### config.mk
export PLATFORM = asap7
export DESIGN_NAME = sc_regbus_arbiter
export DESIGN_NICKNAME = d
export VERILOG_FILES = /design/src/rtl/sc_regbus_pkg.sv /design/src/rtl/sc_rr_arbiter.sv /design/src/rtl/sc_regbus_arbiter.sv
export SDC_FILE = /design/constraint.sdc
export NUM_CORES = 1
export LEC_CHECK = 0
export BUFFER_PORTS_ARGS = -buffer_cell BUFx2_ASAP7_75t_R
export CORE_AREA = 1 1 10.7 10.9
export CORNER = TC
export DETAILED_ROUTE_END_ITERATION = 6
export DIE_AREA = 0 0 11.7 11.9
export SLEW_MARGIN = 20
export SYNTH_ARGS = -nofsm -noshare
export SYNTH_HDL_FRONTEND = slang
export SYNTH_HIERARCHICAL = 1
export SYNTH_MINIMUM_KEEP_SIZE = 0
export SYNTH_SLANG_ARGS = --single-unit
### constraint.sdc
# times in ps, capacitances in fF
create_clock -name SC_RegBusArb_CLOCK_50 -period 460 [get_ports SC_RegBusArb_CLOCK_50]
set_input_delay 92 -clock SC_RegBusArb_CLOCK_50 [delete_from_list [all_inputs] [get_ports SC_RegBusArb_CLOCK_50]]
set_output_delay 92 -clock SC_RegBusArb_CLOCK_50 [all_outputs]
set_load 5 [all_outputs]
### src/rtl/sc_regbus_pkg.sv
// Shared definitions for the register-bus arbiter slice.
// Holds the default parameter values and the transfer-sequencer state encoding.
package sc_regbus_pkg;

  localparam int DEF_NUM_REQ      = 4;
  localparam int DEF_NUM_REG      = 8;
  localparam int DEF_REGSEL_WIDTH = 3;

  // One transfer walks IDLE -> READ -> WRITE -> DONE -> IDLE.
  typedef enum logic [1:0] {
    IDLE  = 2'd0,
    READ  = 2'd1,
    WRITE = 2'd2,
    DONE  = 2'd3
  } busState_t;

endpackage

### src/rtl/sc_rr_arbiter.sv
// Combinational round-robin pick.
// Starting at the priority pointer and wrapping at NUM_REQ, returns the index
// of the first requester with its request bit set.
// Ports:
//   reqVec  in   NUM_REQ  request vector
//   ptr     in   PTR_W    priority pointer (index checked first)
//   winner  out  PTR_W    index of the winning requester (0 when none)
//   anyReq  out  1        at least one request bit is set
module sc_rr_arbiter
  import sc_regbus_pkg::*;
#(
  parameter  int NUM_REQ = DEF_NUM_REQ,
  localparam int PTR_W   = $clog2(NUM_REQ)
) (
  input  logic [NUM_REQ-1:0] reqVec,
  input  logic [PTR_W-1:0]   ptr,
  output logic [PTR_W-1:0]   winner,
  output logic               anyReq
);

  // One spare bit so ptr + offset never overflows before the wrap.
  logic [PTR_W:0] slot;

  // Walk the offsets from the farthest to the nearest; the nearest requester
  // from the pointer is the last one written and therefore wins.
  always_comb begin
    // NOTE: every output of a combinational block gets a default first, so no
    // path through the block leaves it unassigned and infers a latch.
    winner = '0;
    anyReq = 1'b0;
    slot   = '0;
    for (int k = NUM_REQ - 1; k >= 0; k--) begin
      slot = {1'b0, ptr} + (PTR_W + 1)'(k);
      if (slot >= (PTR_W + 1)'(NUM_REQ)) begin
        slot = slot - (PTR_W + 1)'(NUM_REQ);
      end
      if (reqVec[slot[PTR_W-1:0]]) begin
        winner = slot[PTR_W-1:0];
        anyReq = 1'b1;
      end
    end
  end

endmodule

### src/rtl/sc_regbus_arbiter.sv
// Round-robin arbiter and transfer sequencer for the shared register data bus.
// Grants one requester at a time, drives the bus source-select mux, then
// pulses the destination register's active-low load enable. Every transfer
// costs a fixed four cycles; all outputs are registered one cycle behind the
// sequencer state.
// Ports:
//   SC_RegBusArb_CLOCK_50     in   1                     system clock
//   SC_RegBusArb_Reset_InLow  in   1                     async active-low reset
//   SC_RegBusArb_Req_InHigh   in   NUM_REQ               level requests
//   SC_RegBusArb_Src_In       in   NUM_REQ*REGSEL_WIDTH  packed source indices
//   SC_RegBusArb_Dst_In       in   NUM_REQ*REGSEL_WIDTH  packed destination indices
//   SC_RegBusArb_Grant_Out    out  NUM_REQ               one-hot grant for the transfer
//   SC_RegBusArb_Done_Out     out  NUM_REQ               one-cycle completion pulse
//   SC_RegBusArb_BusSel_Out   out  REGSEL_WIDTH          bus mux select
//   SC_RegBusArb_Load_OutLow  out  NUM_REG               one-hot active-low load enable
//   SC_RegBusArb_Busy_Out     out  1                     transfer in progress
//   SC_RegBusArb_Err_Out      out  1                     out-of-range index pulse
module sc_regbus_arbiter
  import sc_regbus_pkg::*;
#(
  parameter int NUM_REQ      = DEF_NUM_REQ,
  parameter int NUM_REG      = DEF_NUM_REG,
  parameter int REGSEL_WIDTH = DEF_REGSEL_WIDTH
) (
  input  logic                            SC_RegBusArb_CLOCK_50,
  input  logic                            SC_RegBusArb_Reset_InLow,
  input  logic [NUM_REQ-1:0]              SC_RegBusArb_Req_InHigh,
  input  logic [NUM_REQ*REGSEL_WIDTH-1:0] SC_RegBusArb_Src_In,
  input  logic [NUM_REQ*REGSEL_WIDTH-1:0] SC_RegBusArb_Dst_In,
  output logic [NUM_REQ-1:0]              SC_RegBusArb_Grant_Out,
  output logic [NUM_REQ-1:0]              SC_RegBusArb_Done_Out,
  output logic [REGSEL_WIDTH-1:0]         SC_RegBusArb_BusSel_Out,
  output logic [NUM_REG-1:0]              SC_RegBusArb_Load_OutLow,
  output logic                            SC_RegBusArb_Busy_Out,
  output logic                            SC_RegBusArb_Err_Out
);

  localparam int PTR_W = $clog2(NUM_REQ);

  busState_t               state, stateNext;
  logic [PTR_W-1:0]        ptr, ptrNext;
  logic [PTR_W-1:0]        pickWinner;
  logic                    pickAny;
  logic [PTR_W-1:0]        winnerQ, winnerNext;
  logic [REGSEL_WIDTH-1:0] srcQ, srcNext;
  logic [REGSEL_WIDTH-1:0] dstQ, dstNext;
  logic [NUM_REQ-1:0]      winnerOneHot;
  logic                    inRange;

  logic [NUM_REQ-1:0]      grantNext, doneNext;
  logic [REGSEL_WIDTH-1:0] busSelNext;
  logic [NUM_REG-1:0]      loadNext;
  logic                    busyNext, errNext;

  sc_rr_arbiter #(
    .NUM_REQ (NUM_REQ)
  ) u_rr (
    .reqVec (SC_RegBusArb_Req_InHigh),
    .ptr    (ptr),
    .winner (pickWinner),
    .anyReq (pickAny)
  );

  // Both captured indices must address a real register; the extra bit keeps
  // the compare correct when NUM_REG == 2**REGSEL_WIDTH.
  assign inRange = ({1'b0, srcQ} < (REGSEL_WIDTH + 1)'(NUM_REG)) &&
                   ({1'b0, dstQ} < (REGSEL_WIDTH + 1)'(NUM_REG));

  always_comb begin
    winnerOneHot = '0;
    for (int i = 0; i < NUM_REQ; i++) begin
      if (winnerQ == PTR_W'(i)) winnerOneHot[i] = 1'b1;
    end
  end

  // Next state, captures, pointer and the next value of every output register.
  always_comb begin
    stateNext  = state;
    ptrNext    = ptr;
    winnerNext = winnerQ;
    srcNext    = srcQ;
    dstNext    = dstQ;
    grantNext  = '0;
    doneNext   = '0;
    busSelNext = SC_RegBusArb_BusSel_Out;
    loadNext   = '1;
    busyNext   = 1'b1;
    errNext    = 1'b0;

    case (state)
      IDLE: begin
        busyNext = 1'b0;
        if (pickAny) begin
          // Src/Dst are frozen here; the transfer ignores later input changes.
          winnerNext = pickWinner;
          for (int i = 0; i < NUM_REQ; i++) begin
            if (pickWinner == PTR_W'(i)) begin
              srcNext = SC_RegBusArb_Src_In[i*REGSEL_WIDTH +: REGSEL_WIDTH];
              dstNext = SC_RegBusArb_Dst_In[i*REGSEL_WIDTH +: REGSEL_WIDTH];
            end
          end
          stateNext = READ;
        end
      end
      READ: begin
        grantNext  = winnerOneHot;
        busSelNext = srcQ;
        stateNext  = WRITE;
      end
      WRITE: begin
        grantNext  = winnerOneHot;
        busSelNext = srcQ;
        for (int r = 0; r < NUM_REG; r++) begin
          if (inRange && (dstQ == REGSEL_WIDTH'(r))) loadNext[r] = 1'b0;
        end
        stateNext = DONE;
      end
      DONE: begin
        doneNext  = winnerOneHot;
        errNext   = !inRange;
        ptrNext   = (winnerQ == PTR_W'(NUM_REQ - 1)) ? '0 : winnerQ + PTR_W'(1);
        stateNext = IDLE;
      end
      default: stateNext = IDLE;
    endcase
  end

  always_ff @(posedge SC_RegBusArb_CLOCK_50 or negedge SC_RegBusArb_Reset_InLow) begin
    // NOTE: sequential state uses non-blocking assignments so every register
    // samples the pre-edge values regardless of statement order.
    if (!SC_RegBusArb_Reset_InLow) begin
      state                    <= IDLE;
      ptr                      <= '0;
      winnerQ                  <= '0;
      srcQ                     <= '0;
      dstQ                     <= '0;
      SC_RegBusArb_Grant_Out   <= '0;
      SC_RegBusArb_Done_Out    <= '0;
      SC_RegBusArb_BusSel_Out  <= '0;
      SC_RegBusArb_Load_OutLow <= '1;
      SC_RegBusArb_Busy_Out    <= 1'b0;
      SC_RegBusArb_Err_Out     <= 1'b0;
    end else begin
      state                    <= stateNext;
      ptr                      <= ptrNext;
      winnerQ                  <= winnerNext;
      srcQ                     <= srcNext;
      dstQ                     <= dstNext;
      SC_RegBusArb_Grant_Out   <= grantNext;
      SC_RegBusArb_Done_Out    <= doneNext;
      SC_RegBusArb_BusSel_Out  <= busSelNext;
      SC_RegBusArb_Load_OutLow <= loadNext;
      SC_RegBusArb_Busy_Out    <= busyNext;
      SC_RegBusArb_Err_Out     <= errNext;
    end
  end

endmodule

### Word level (Yosys, flattened, before mapping)

Cells that the tools add are included.

| storage, ports and cells | value |
|---|---|
| flip-flop bits (word level) | 32 |
| input bits | 30 |
| output and inout bits | 21 |
| word-level logic and storage cells | 98 |

| cells by class | value |
|---|---|
| $add $sub $neg | 8 |
| $lt $le $gt $ge | 8 |
| eq/ne operators | 17 |
| muxes and demuxes | 47 |
| reduce and logical (&&, ||, !) cells | 8 |

Operators by type and width:

| operator | number |
|---|---|
| $mux 3 | 8 |
| $mux 1 | 21 |
| $mux 2 | 10 |
| $eq 2x2->1 const B | 6 |
| $eq 3x3->1 const B | 4 |
| $lt 2x3->1 const B | 4 |
| $ge 3x3->1 const B | 3 |
| $bmux 1 s2 | 4 |
| $mux 4 | 2 |
| $mux 8 | 1 |
| $pmux 2 s4 | 1 |
| $sub 2x1->2 const B | 4 |
| $add 2x2->3 const B | 2 |
| $eq 2x1->1 const B | 3 |
| $eq 3x2->1 const B | 2 |
| $logic_not 2->1 | 3 |
| $reduce_bool 4->1 | 1 |
| $add 2x1->3 const B | 1 |
| $eq 3x1->1 const B | 1 |
| $ge 2x3->1 const B | 1 |
| $logic_not 3->1 | 1 |
| $reduce_and 3->1 | 1 |
| $add 2x1->2 const B | 1 |
| $ne 2x2->1 const B | 1 |
| 2 further kinds | 2 |

### Depth between registers and ports, before layout

Gate-level depths: netlist of the first run.

| logic depth | value |
|---|---|
| depth after elaboration | 14 |
| depth in mapped cells | 8 |
| depth with buffers taken out | 7 |

### Hierarchy

Netlist of the first run, hierarchy kept.

By module, submodules not included:

| module | instances | cells an instance | area an instance (sq um) | sequential area each (sq um) |
|---|---|---|---|---|
| sc_regbus_arbiter | 1 | 153 | 24.494 | 12.131 |
| sc_rr_arbiter | 1 | 14 | 1.283 | 0.000 |

### Worst setup path before layout of the first run

OpenSTA, ideal clock, no wires.

| timing | value |
|---|---|
| kind | input to register |
| from | input port SC_RegBusArb_Req_InHigh[2] |
| to | register srcQ[0] |
| library setup time | 19.0 ps |
| data arrival time | 273.0 ps |
| required time | 441.0 ps |
| setup slack | 168.0 ps |
| stages on the path | 7 |
| buffers on the path | 1 |
| cell sequence | INVx2 OR3x1 OA211x2 BUFx2 INVx1 AO211x2 AO31x2 |

| on the way | value |
|---|---|
| longest elaborated chain between the ends | 10 |
| elaborated cells between the ends (all ways) | 25 |
| those cells by class | 3 x eq/ne; 19 x mux; 3 x reduce/logical |

Ends and longest elaborated chain:

| element | RTL line | source |
|---|---|---|
| from (decl) | sc_regbus_arbiter.sv:27 | `input logic [NUM_REQ-1:0] SC_RegBusArb_Req_InHigh,` |
| $bmux 1 s2 | sc_rr_arbiter.sv:37 | `if (reqVec[slot[PTR_W-1:0]]) begin` |
| $mux 1 (not written as such) | sc_rr_arbiter.sv:37 |  |
| $mux 2 (3 in series) | sc_rr_arbiter.sv:37 |  |
| $mux 2 * | sc_rr_arbiter.sv:37 |  |
| named net pickWinner[0] | sc_regbus_arbiter.sv:42 | `logic [PTR_W-1:0] pickWinner;` |
| $eq 2x1->1 | sc_regbus_arbiter.sv:97 | `if (pickWinner == PTR_W'(i)) begin` |
| $mux 3 (3 in series) | sc_regbus_arbiter.sv:97 |  |
| to (signal assigned) | sc_regbus_arbiter.sv:147 | `srcQ <= srcNext;` |
| to (decl) | sc_regbus_arbiter.sv:45 | `logic [REGSEL_WIDTH-1:0] srcQ, srcNext;` |

The timed path passes the listed nets; every way through them passes the cells marked *. The select of a mux whose other input is x is not followed.
A chain may end at the register's enable or synchronous reset.

### Final worst setup path of the first run

| timing | value |
|---|---|
| from | register ptr[1] |
| to | register dstQ[1] |

| on the way | value |
|---|---|
| longest elaborated chain between the ends | 13 |
| elaborated cells between the ends (all ways) | 40 |
| those cells by class | 7 x add/sub; 4 x order compare; 3 x eq/ne; 23 x mux; 3 x reduce/logical |

Ends and longest elaborated chain:

| element | RTL line | source |
|---|---|---|
| from (decl) | sc_regbus_arbiter.sv:41 | `logic [PTR_W-1:0] ptr, ptrNext;` |
| from (signal assigned) | sc_regbus_arbiter.sv:145 | `ptr <= ptrNext;` |
| $add 2x2->3 | sc_rr_arbiter.sv:33 | `slot = {1'b0, ptr} + (PTR_W + 1)'(k);` |
| $ge 3x3->1 / $sub 2x1->2 (equally long branches) | sc_rr_arbiter.sv:34, sc_rr_arbiter.sv:35 |  |
| $mux 2 | sc_rr_arbiter.sv:34 | `if (slot >= (PTR_W + 1)'(NUM_REQ)) begin` |
| $bmux 1 s2 | sc_rr_arbiter.sv:37 |  |
| $mux 1 (not written as such) | sc_rr_arbiter.sv:37 |  |
| $mux 2 (3 in series) | sc_rr_arbiter.sv:37 |  |
| $mux 2 * | sc_rr_arbiter.sv:37 |  |
| named net pickWinner[1] | sc_regbus_arbiter.sv:42 |  |
| $eq 2x1->1 | sc_regbus_arbiter.sv:97 |  |
| $mux 3 (3 in series) | sc_regbus_arbiter.sv:97 |  |
| to (signal assigned) | sc_regbus_arbiter.sv:148 | `dstQ <= dstNext;` |
| to (decl) | sc_regbus_arbiter.sv:46 | `logic [REGSEL_WIDTH-1:0] dstQ, dstNext;` |

Marks and branches as above.

==> results.cfg, run 1 <==
[run_status]
status = finished, final reports clean

[synth]
synth-seq-cells = 32
postSynthAreaPerCell_um2 = 0.154
syn_inst = 167
netlist_area_um2 = 25.8
synthArstFlopShare_pct = 100
yosysSeqAreaShare_pct = 47.1
yosysUniqueCellTypes = 26
synth_ff_type = DFFASRHQNx1
yosysWarnings = 33

[job]
cap_violations = 0

[detailed_routing]
vias = 1503
routedWlPerCell_um = 1.28
ant_nets = 0
drt_pass1_iterations = 2
drcViolationCount = 0
drt-total-wl_um = 402
vias_per_cell = 4.77
drtIter0Drc = 29

[floorplanning]
die_w_um = 11.7
dieArea_um2 = 139
fp.dieH_um = 11.9
io_pins = 51
start_util_pct = 27.4
num_rows = 36
core_um2 = 94.0

[sta]
hold_ws_ps = 65.0
skew_ps = 4.60
setup_tns_ps = 0
fin_crit_sh_pct = 71.0
finalCriticalPeriod_ps = 327
slew_headroom_pct = 42.1
setup_viol = 0
worst_pin_slew_ps = 185
fmax_mhz = 3060
finalHoldViolations = 0
maxSlewViolCount = 0
rsz0062_at_grt = no

[cts]
clockBufferDepth = 2
clk_latency_ps = 50
postCtsSetupBuffers = 0
h-tree-depth = 2
cts_root_buffer = BUFx2
cts_tree = built
clkTransAtPathRegs_ps = 29
hold_buffers = 0
cts.sinks = 32
cts_made_buffers = 5
ctsResizeCount = 0

[place]
gp_congestion = 0.491
io_buffers = 49
post-dp-hpwl_um = 327

[power]
power_density_mw_per_mm2 = 12800
irDropWorstVdd_uv = 3140
power.leakage_nw = 19.3

[finish]
nets = 273
fill_cells = 469
seqCellArea_um2 = 12.1
num_antenna_cells = 0
drive_gt1_share_pct = 42.4
area_growth_pct = 25.1
multiInputGateArea_um2 = 10.8

[global_route]
grt_pass1_wl_um = 675
grt_usage_pct = 3.82
grt_max_degree = 33
grt.overflow.total = 0
grt_pass1_vias = 1541

[critical_path]
cp.arrival_ps = 360
required_ps = 493
start_kind = flip-flop
cp_max_fo = 14
worst-setup-path-type = flip-flop to flip-flop
endpoint_kind = flip-flop

[min_path]
min_path_type = primary input to asynchronous set/reset pin
cells in the final DEF (no fill, tap or decap):
cell / netlist / final
BUFx2: 7 / 55
INVx1: 34 / 34
DFFASRHQNx1: 32 / 32
TIEHIx1: 1 / 32
AND2x2: 13 / 13
AO211x2: 12 / 12
OR3x1: 9 / 9
AND3x1: 8 / 8
NAND2x1: 7 / 7
NOR2x1: 7 / 7
OA21x2: 7 / 7
AO31x2: 6 / 6
AO21x1: 5 / 5
OR4x1: 3 / 3
NOR2x2: 2 / 2
OA22x2: 2 / 2
XOR2x2: 1 / 1
AND5x1: 1 / 1
OR2x2: 1 / 1
TIELOx1: 1 / 1
BUFx10: 0 / 1
INVx2: 1 / 1
OA211x2: 1 / 1
OR4x2: 1 / 1
AOI21x1: 1 / 1
power by group:
group | leakage (nW) | internal, mW | switching, mW
clock network | 0.716 | 0.0223 | 0.0251
registers | 5.70 | 0.124 | 0.0327
logic | 12.9 | 0.0951 | 0.114
synthesized netlist by cell type, types with 2 or more instances:
cell	n	area [um^2]
AND2x2	13	1.14
AND3x1	8	0.700
AO211x2	12	2.80
AO21x1	5	0.437
AO31x2	6	1.40
BUFx2	7	0.510
BUFx6f	3	0.437
DFFASRHQNx1	32	12.1
INVx1	34	1.49
NAND2x1	7	0.612
NOR2x1	7	0.612
NOR2x2	2	0.292
OA21x2	7	0.714
OA22x2	2	0.292
OR3x1	9	0.787
OR4x1	3	0.306
per-stage QoR:
step	utilization (%)	worst slack [ps]	cells	cell area, um^2	power, mW
after floorplan	-	168	198	27.1	0.356
after global placement	33.6	119	308	31.6	0.369
after detailed placement	33.6	112	308	31.6	0.371
after CTS	34.3	133	315	32.2	0.417
after global routing	34.3	119	315	32.2	0.431
final	34.3	133	315	32.2	0.413
registers in the layout (all words and copies together) (netlist names):
name,count
SC_RegBusArb_Load_OutLow,8
SC_RegBusArb_Done_Out,4
SC_RegBusArb_Grant_Out,4
SC_RegBusArb_BusSel_Out,3
dstQ,3
srcQ,3
ptr,2
state,2
winnerQ,2
SC_RegBusArb_Busy_Out,1
per-layer routing:
layer / global-route usage (%) / wire length [um] / share of wire (%)
M6: 0 / 0 / 0
M2: 7.25 / 155 / 39
M7: 0 / 0 / 0
M5: 1.92 / 26 / 6.5
M4: 2.40 / 42 / 10
M3: 7.32 / 178 / 44
critical path, cell delays in order, from the launching register on:
cell         delay [ps]
DFFASRHQNx1          60
INVx1                33
AO21x1               27
AOI21x1              10
OA22x2               41
INVx1                62
AO211x2              52
AO31x2               21
worst paths after layout:
path / endpoint / slack [ps] / from / cells after the start
setup / recovery: dstQ[1] / 133 / ptr[1] / 7
hold / removal: winnerQ[1] / 65 / SC_RegBusArb_Reset_InLow / 1
setup reg to reg: dstQ[1] / 133 / ptr[1] / 7
hold reg to reg: SC_RegBusArb_BusSel_Out[2] / 68 / srcQ[2] / 2
max in group asynchronous: SC_RegBusArb_Load_OutLow[0] / 327 / SC_RegBusArb_Reset_InLow / 1
min in group SC_RegBusArb_CLOCK_50: SC_RegBusArb_BusSel_Out[2] / 68 / srcQ[2] / 2
cells by family after synthesis:
| group | count (synthesis) | synth area share (%) |
|---|---|---|
| AND/OR/NAND/NOR | 52 | 18.5 |
| AO/OA/AOI/OAI | 34 | 22.8 |
| buffers and inverters | 46 | 10.7 |
| flip-flops | 32 | 47.1 |
| XOR/XNOR | 1 | 0.622 |
| other | 2 | 0.339 |
cell type report:
| type | count | share of cell area, % |
|---|---|---|
| tie | 33 | 4.48 |
| multi-input combinational | 87 | 33.5 |
| clock buffer | 7 | 1.99 |
| inverter | 35 | 4.79 |
| tap | 72 | 6.51 |
| timing repair buffer | 49 | 11.1 |
| sequential | 32 | 37.6 |
No activity file was read; power rests on OpenSTA's default activity.
==> inputs of run 2 (changes only) <==
--- a/config.mk
+++ b/config.mk
@@ -5,11 +5,12 @@
 export SDC_FILE = /design/constraint.sdc
 export NUM_CORES = 1
 export LEC_CHECK = 0
+export ABC_AREA = 1
 export BUFFER_PORTS_ARGS = -buffer_cell BUFx2_ASAP7_75t_R
-export CORE_AREA = 1 1 10.7 10.9
+export CORE_AREA = 1 1 11.1 11.3
 export CORNER = TC
 export DETAILED_ROUTE_END_ITERATION = 6
-export DIE_AREA = 0 0 11.7 11.9
+export DIE_AREA = 0 0 12.1 12.3
 export SLEW_MARGIN = 20
 export SYNTH_ARGS = -nofsm -noshare
 export SYNTH_HDL_FRONTEND = slang
==> constraint.sdc (replaced) <==
# times in ps, capacitances in fF
create_clock -name SC_RegBusArb_CLOCK_50 -period 336 [get_ports SC_RegBusArb_CLOCK_50]
set_input_delay 67.2 -clock SC_RegBusArb_CLOCK_50 [delete_from_list [all_inputs] [get_ports SC_RegBusArb_CLOCK_50]]
set_output_delay 67.2 -clock SC_RegBusArb_CLOCK_50 [all_outputs]
set_load 5 [all_outputs]
==> run 2 against run 1 <==
  * Design area up 12%
  * Area after synthesis up 7.9%
  * Setup slack worse by 130 ps
  * Clock power up 38%
  * Non-clock buffer count up 14
  * First-iteration DRC count rose to 2.8 times the previous value
  * Global-route usage up 0.51 points
  * Core utilization up 1.7 points
  * Critical path type unchanged
==> results.cfg, run 2 <==
[floorplanning]
start_util_pct = 27.7
io_pins = 51
fp.dieH_um = 12.3
dieArea_um2 = 149
core_um2 = 100
die_w_um = 12.1
num_rows = 37

[sta]
hold_ws_ps = 36.4
slew_headroom_pct = 53.5
rsz0062_at_grt = yes
setup_viol = 0
finalCriticalPeriod_ps = 334
fin_crit_sh_pct = 99.5
maxSlewViolCount = 0
skew_ps = 3.89
fmax_mhz = 2990
finalHoldViolations = 0
worst_pin_slew_ps = 149

[finish]
num_antenna_cells = 0
top_register = SC_RegBusArb_Load_OutLow
largest_reg_flops = 8
area_growth_pct = 29.7
drive_gt1_share_pct = 32.2
layout_common_cells = 56 x BUFx2, 51 x INVx1, 32 x DFFASRHQNx1, 32 x TIEHIx1, 28 x OAI21x1
final_common_cell = BUFx2
top_regs = SC_RegBusArb_Load_OutLow (8), SC_RegBusArb_Done_Out (4), SC_RegBusArb_Grant_Out (4)
nets = 336

[global_route]
grt_max_degree = 33
busiest_layer = M2
grt_pass1_wl_um = 842
grtUsagem2_pct = 9.56
grt_pass1_vias = 1802
grt_usage_pct = 4.32
grt_util_m3_pct = 8.08
m4_usage_pct = 1.49
grt.overflow.total = 0

[power]
clockPowerShare_pct = 7.6
power.internal_mw = 0.439
sequentialPowerShare_pct = 23.3
swShare_pct = 49.1
total_power_mw = 0.862
comb_power_share_pct = 69.1
power.leakage_nw = 23.3
power_density_mw_per_mm2 = 23900
power.switching_mw = 0.423
irDropWorstVdd_uv = 5390

[place]
gp_congestion = 0.507
post-dp-hpwl_um = 417
io_buffers = 49

[synth]
syn_inst = 211
postSynthAreaPerCell_um2 = 0.132
yosys.area.top_type = DFFASRHQNx1
synth_common_cells = 52 x INVx1, 32 x DFFASRHQNx1, 28 x OAI21x1
synth-seq-cells = 32
synthArstFlopShare_pct = 100
yosysSeqAreaShare_pct = 43.6
synth.top_cells.by_area = DFFASRHQNx1 44%, OAI21x1 12%, INVx1 8.2%, NOR2x1 6.0%, NAND2x1 5.7%
yosysWarnings = 33
netlist_area_um2 = 27.8
synth_ff_type = DFFASRHQNx1
yosys.area.top_type_share_pct = 43.6
synth_most_common_cell = INVx1
yosysUniqueCellTypes = 29

[cts]
clk_latency_ps = 49
cts_tree = built
cts_made_buffers = 5
h-tree-depth = 2
cts_root_buffer = BUFx2
clkTransAtPathRegs_ps = 28
cts.sinks = 32
clockBufferDepth = 2

[detailed_routing]
ant_nets = 0
vias = 1869
drtIter0Drc = 81
drt_pass1_iterations = 2
routedWlPerCell_um = 1.29
vias_per_cell = 4.91
drcViolationCount = 0
drt-total-wl_um = 490

[job]
cap_violations = 0

[critical_path]
rr_startpoint = ptr[0]
required_ps = 368
cp_max_fo = 7
endpoint_kind = flip-flop
start_kind = flip-flop
worst-setup-path-type = flip-flop to flip-flop
cp.arrival_ps = 366
startpoint = ptr[0]

[run_status]
status = finished, final reports clean

[min_path]
min_path_type = primary input to flip-flop
hold_start = SC_RegBusArb_Dst_In[11]
[run 2: final timing paths]
| check | endpoint | slack, ps | cells past startpoint |
|---|---|---|---|
| worst max-delay path | srcQ[1] | 2 | 12 |
| worst min-delay path | dstQ[2] | 36 | 3 |
| worst max register to register | srcQ[1] | 2 | 12 |
| worst min register to register | SC_RegBusArb_BusSel_Out[2] | 66 | 2 |
| max in group asynchronous | SC_RegBusArb_Load_OutLow[4] | 227 | 1 |
| min in group asynchronous | dstQ[2] | 39 | 1 |
[run 2: critical path, cell delays in order, from the launching register on]
cell and delay [ps]:
DFFASRHQNx1 69, INVx2 15, BUFx6f 22, XNOR2x1 28, INVx3 13, NAND2x2 16, AND2x4 22, AOI21x1 10
OAI21x1 32, XOR2x2 42, NOR2x1 15, NOR2x1 14, OAI21x1 13
[run 2: final cells by class]
cell class	instances	area (um^2)
fill	533	64.3
inverter	55	2.52
sequential	32	12.1
tie	33	1.44
tap	74	2.16
clock buffer	8	0.685
multi-input combinational	116	12.2
timing repair buffer	63	4.91
[run 2: per-layer routing]
layer	up-vias	wire, um
M1	787	-
M2	986	200
M3	71	228
M4	25	33
M5	0	28
M6	0	0
M7	-	0
[run 2: stage by stage]
| step | cells | instance area (um^2) | worst slack (ps) | utilization (%) | setup TNS (ps) |
|---|---|---|---|---|---|
| finish | 381 | 36.1 | 1.68 | 36.0 | 0 |
| global route | 381 | 36.1 | -11.1 | 36.0 | -52.3 |
| CTS | 379 | 35.8 | 1.40 | 35.7 | 0 |
| detailed placement | 371 | 35.1 | 4.06 | 35.0 | 0 |
| global placement | 371 | 35.1 | 6.98 | 35.0 | 0 |
| floorplan | 242 | 29.2 | 6.17 | - | 0 |
[run 2: timing repair]
action	CTS	global route
resized for setup	0	3
setup endpoints to repair	0	6
hold buffers	0	0
setup buffers	0	1
[run 2: power by group through the flow]
stage,Combinational [mW],Clock [mW],Sequential [mW]
6_report,0.595,0.0656,0.201
5_1_grt,0.628,0.0714,0.204
4_1_cts,0.583,0.0673,0.201
3_5_place_dp,0.581,0,0.204
3_3_place_gp,0.578,0,0.204
2_1_floorplan,0.503,0,0.199
[run 2: logic make-up after synthesis]
group,after synthesis,synth area share [%]
DFF,32,43.6
other,2,0.314
xor gates and xnor gates,3,1.83
adders and majority gates,2,0.943
buffers and inverters,61,12.5
AOI/OAI and AO/OA,41,16.5
and+or+nand+nor,70,24.3
==> inputs of run 3 (changes only) <==
--- a/config.mk
+++ b/config.mk
@@ -7,10 +7,11 @@
 export LEC_CHECK = 0
 export ABC_AREA = 1
 export BUFFER_PORTS_ARGS = -buffer_cell BUFx2_ASAP7_75t_R
-export CORE_AREA = 1 1 11.1 11.3
+export CORE_AREA = 1 1 8.3 8.5
 export CORNER = TC
 export DETAILED_ROUTE_END_ITERATION = 6
-export DIE_AREA = 0 0 12.1 12.3
+export DIE_AREA = 0 0 9.3 9.5
+export PLACE_DENSITY = 0.79
 export SLEW_MARGIN = 20
 export SYNTH_ARGS = -nofsm -noshare
 export SYNTH_HDL_FRONTEND = slang
==> run 3 against run 2 <==
  * The run now ends with negative setup slack unresolved
  * Clock power rose by 4.9%
  * Power fell by 1.0%
  * Highest routed layer unchanged
  * Die area fell by 41%
  * Largest power group unchanged
  * Sequential cell count did not move
  * Cell count fell by 5.5%
  * First-iteration DRC count fell by 80%
  * Sequential power barely moved
==> results.cfg, run 3 (synthesis gave the netlist of run 2 again) <==
[run_status]
violations = negative setup slack
status = complete, but fails checks

[detailed_routing]
drt-total-wl_um = 431
vias_per_cell = 5.13
vias = 1845
drcViolationCount = 0
routedWlPerCell_um = 1.20
drtIter0Drc = 16
ant_nets = 0
drt_pass1_iterations = 2

[finish]
largest_reg_flops = 8
fill_cells = 323
top_register = SC_RegBusArb_Load_OutLow
drive_gt1_share_pct = 32.0
num_antenna_cells = 0
multiInputGateArea_um2 = 12.3
seqCellArea_um2 = 12.1
fin_util_pct = 67.3
layout_common_cells = 55 x BUFx2, 52 x INVx1, 32 x DFFASRHQNx1, 32 x TIEHIx1, 28 x OAI21x1
top_regs = SC_RegBusArb_Load_OutLow (8), SC_RegBusArb_Done_Out (4), SC_RegBusArb_Grant_Out (4)
nets = 335
area_growth_pct = 27.6
final_common_cell = BUFx2

[power]
total_power_mw = 0.853
power.leakage_nw = 23.3
irDropWorstVdd_uv = 5600
power_density_mw_per_mm2 = 24000

[cts]
clk_latency_ps = 50
cts.sinks = 32
hold_buffers = 0
cts_made_buffers = 5
cts_root_buffer = BUFx2
h-tree-depth = 2
cts_tree = built
clockBufferDepth = 2
clkTransAtPathRegs_ps = 30

[floorplanning]
num_rows = 27
fp.dieH_um = 9.50
dieArea_um2 = 88.4
core_um2 = 52.8
start_util_pct = 52.7
die_w_um = 9.30
io_pins = 51

[critical_path]
slowest_stage = DFFASRHQNx1
worst-setup-path-type = flip-flop to flip-flop
cp_max_fo = 8
endpoint_kind = flip-flop
crit_path_max_incr_delay_ps = 68
cp_cell_sequence = INVx1, BUFx6f, XNOR2x1, INVx3, NAND2x2, AND2x4, AOI21x1, OAI21x1, BUFx3, MAJx2, AOI21x1, OAI21x1
required_ps = 368
start_kind = flip-flop
cp.arrival_ps = 373

[place]
io_buffers = 49
pre_cts_ws_ps = -1.55
gp_congestion = 0.490
post-dp-hpwl_um = 371

[sta]
maxSlewViolCount = 0
skew_ps = 4.92
finalCriticalPeriod_ps = 341
fin_crit_sh_pct = 102
worst_pin_slew_ps = 148
setup_viol = 5
worst_slack_ps = -5.11
rsz0062_at_grt = yes
slew_headroom_pct = 53.7
setup_tns_ps = -19.9
fmax_mhz = 2930
hold_ws_ps = 35.4
finalHoldViolations = 0

[job]
cap_violations = 0

[global_route]
grt_usage_pct = 6.87
grt_pass1_vias = 1829
grt_max_degree = 33
grt.overflow.total = 0
grt_pass1_wl_um = 780

[min_path]
min_path_type = primary input to flip-flop
-- run 3: cell count changes in the layout (fill, tap and decap cells not counted) --
cell and change:
INVx2 -1, BUFx2 -1, BUFx3 -1, BUFx10 +1, INVx3 +1, INVx1 +1, BUFx8 -1, NAND2x2 +1
NAND2x1 -1
-- run 3: final cells by class --
type | count | area share (%)
multi-input combinational | 116 | 34.6
sequential | 32 | 34.2
timing repair buffer | 62 | 13.6
inverter | 55 | 7.07
tap | 54 | 4.44
tie | 33 | 4.07
clock buffer | 7 | 1.81
clock inverter | 1 | 0.205
-- run 3: where the power goes --
part	total (mW)	internal, mW	switching [mW]
registers	0.200	0.166	0.0346
clock network	0.0688	0.0317	0.0371
logic	0.584	0.236	0.348
total	0.853	0.433	0.420
-- run 3: path summary, 6_finish.rpt --
kind | from | end | slack (ps) | depth (start not counted)
min reg2reg | srcQ[1] | SC_RegBusArb_BusSel_Out[1] | 67 | 2
min in group asynchronous | SC_RegBusArb_Reset_InLow | dstQ[2] | 39 | 1
max | ptr[0] | dstQ[1] | -5 | 12
max reg2reg | ptr[0] | dstQ[1] | -5 | 12
min | SC_RegBusArb_Src_In[11] | srcQ[2] | 35 | 3
max in group asynchronous | SC_RegBusArb_Reset_InLow | SC_RegBusArb_Load_OutLow[3] | 227 | 1
-- run 3: critical path: cells and delay by family (launching register included) --
kind / cells / cell delay [ps]
buffers and inverters: 4 / 91
flip-flops: 1 / 68
AO/OA/AOI/OAI: 4 / 61
AND/OR/NAND/NOR: 2 / 39
XOR/XNOR: 1 / 32
adder cells (fa/ha/maj): 1 / 29
-- run 3: routing by layer --
layer	up-vias	share of wire (%)	GRT usage (%)	wire length, um
M5	0	4.6	3.04	20
M1	786	-	-	-
M2	940	36	14.6	157
M7	-	0	0	0
M6	0	0	0	0
M3	97	49	13.6	213
M4	22	9.3	2.48	40
-- run 3: per-stage QoR --
| stage | cell area (um^2) | std cells |
|---|---|---|
| detailed placement | 34.5 | 351 |
| global placement | 34.5 | 351 |
| finish | 35.5 | 360 |
| global route | 35.5 | 360 |
| floorplan | 29.2 | 242 |
| CTS | 35.5 | 360 |
-- run 3: repair_timing --
item | 4_1_cts | 5_1_grt
pin swaps | 2 | 1
setup buffers | 1 | 0
gates resized for setup | 2 | 0
endpoints found under the setup margin | 3 | 6
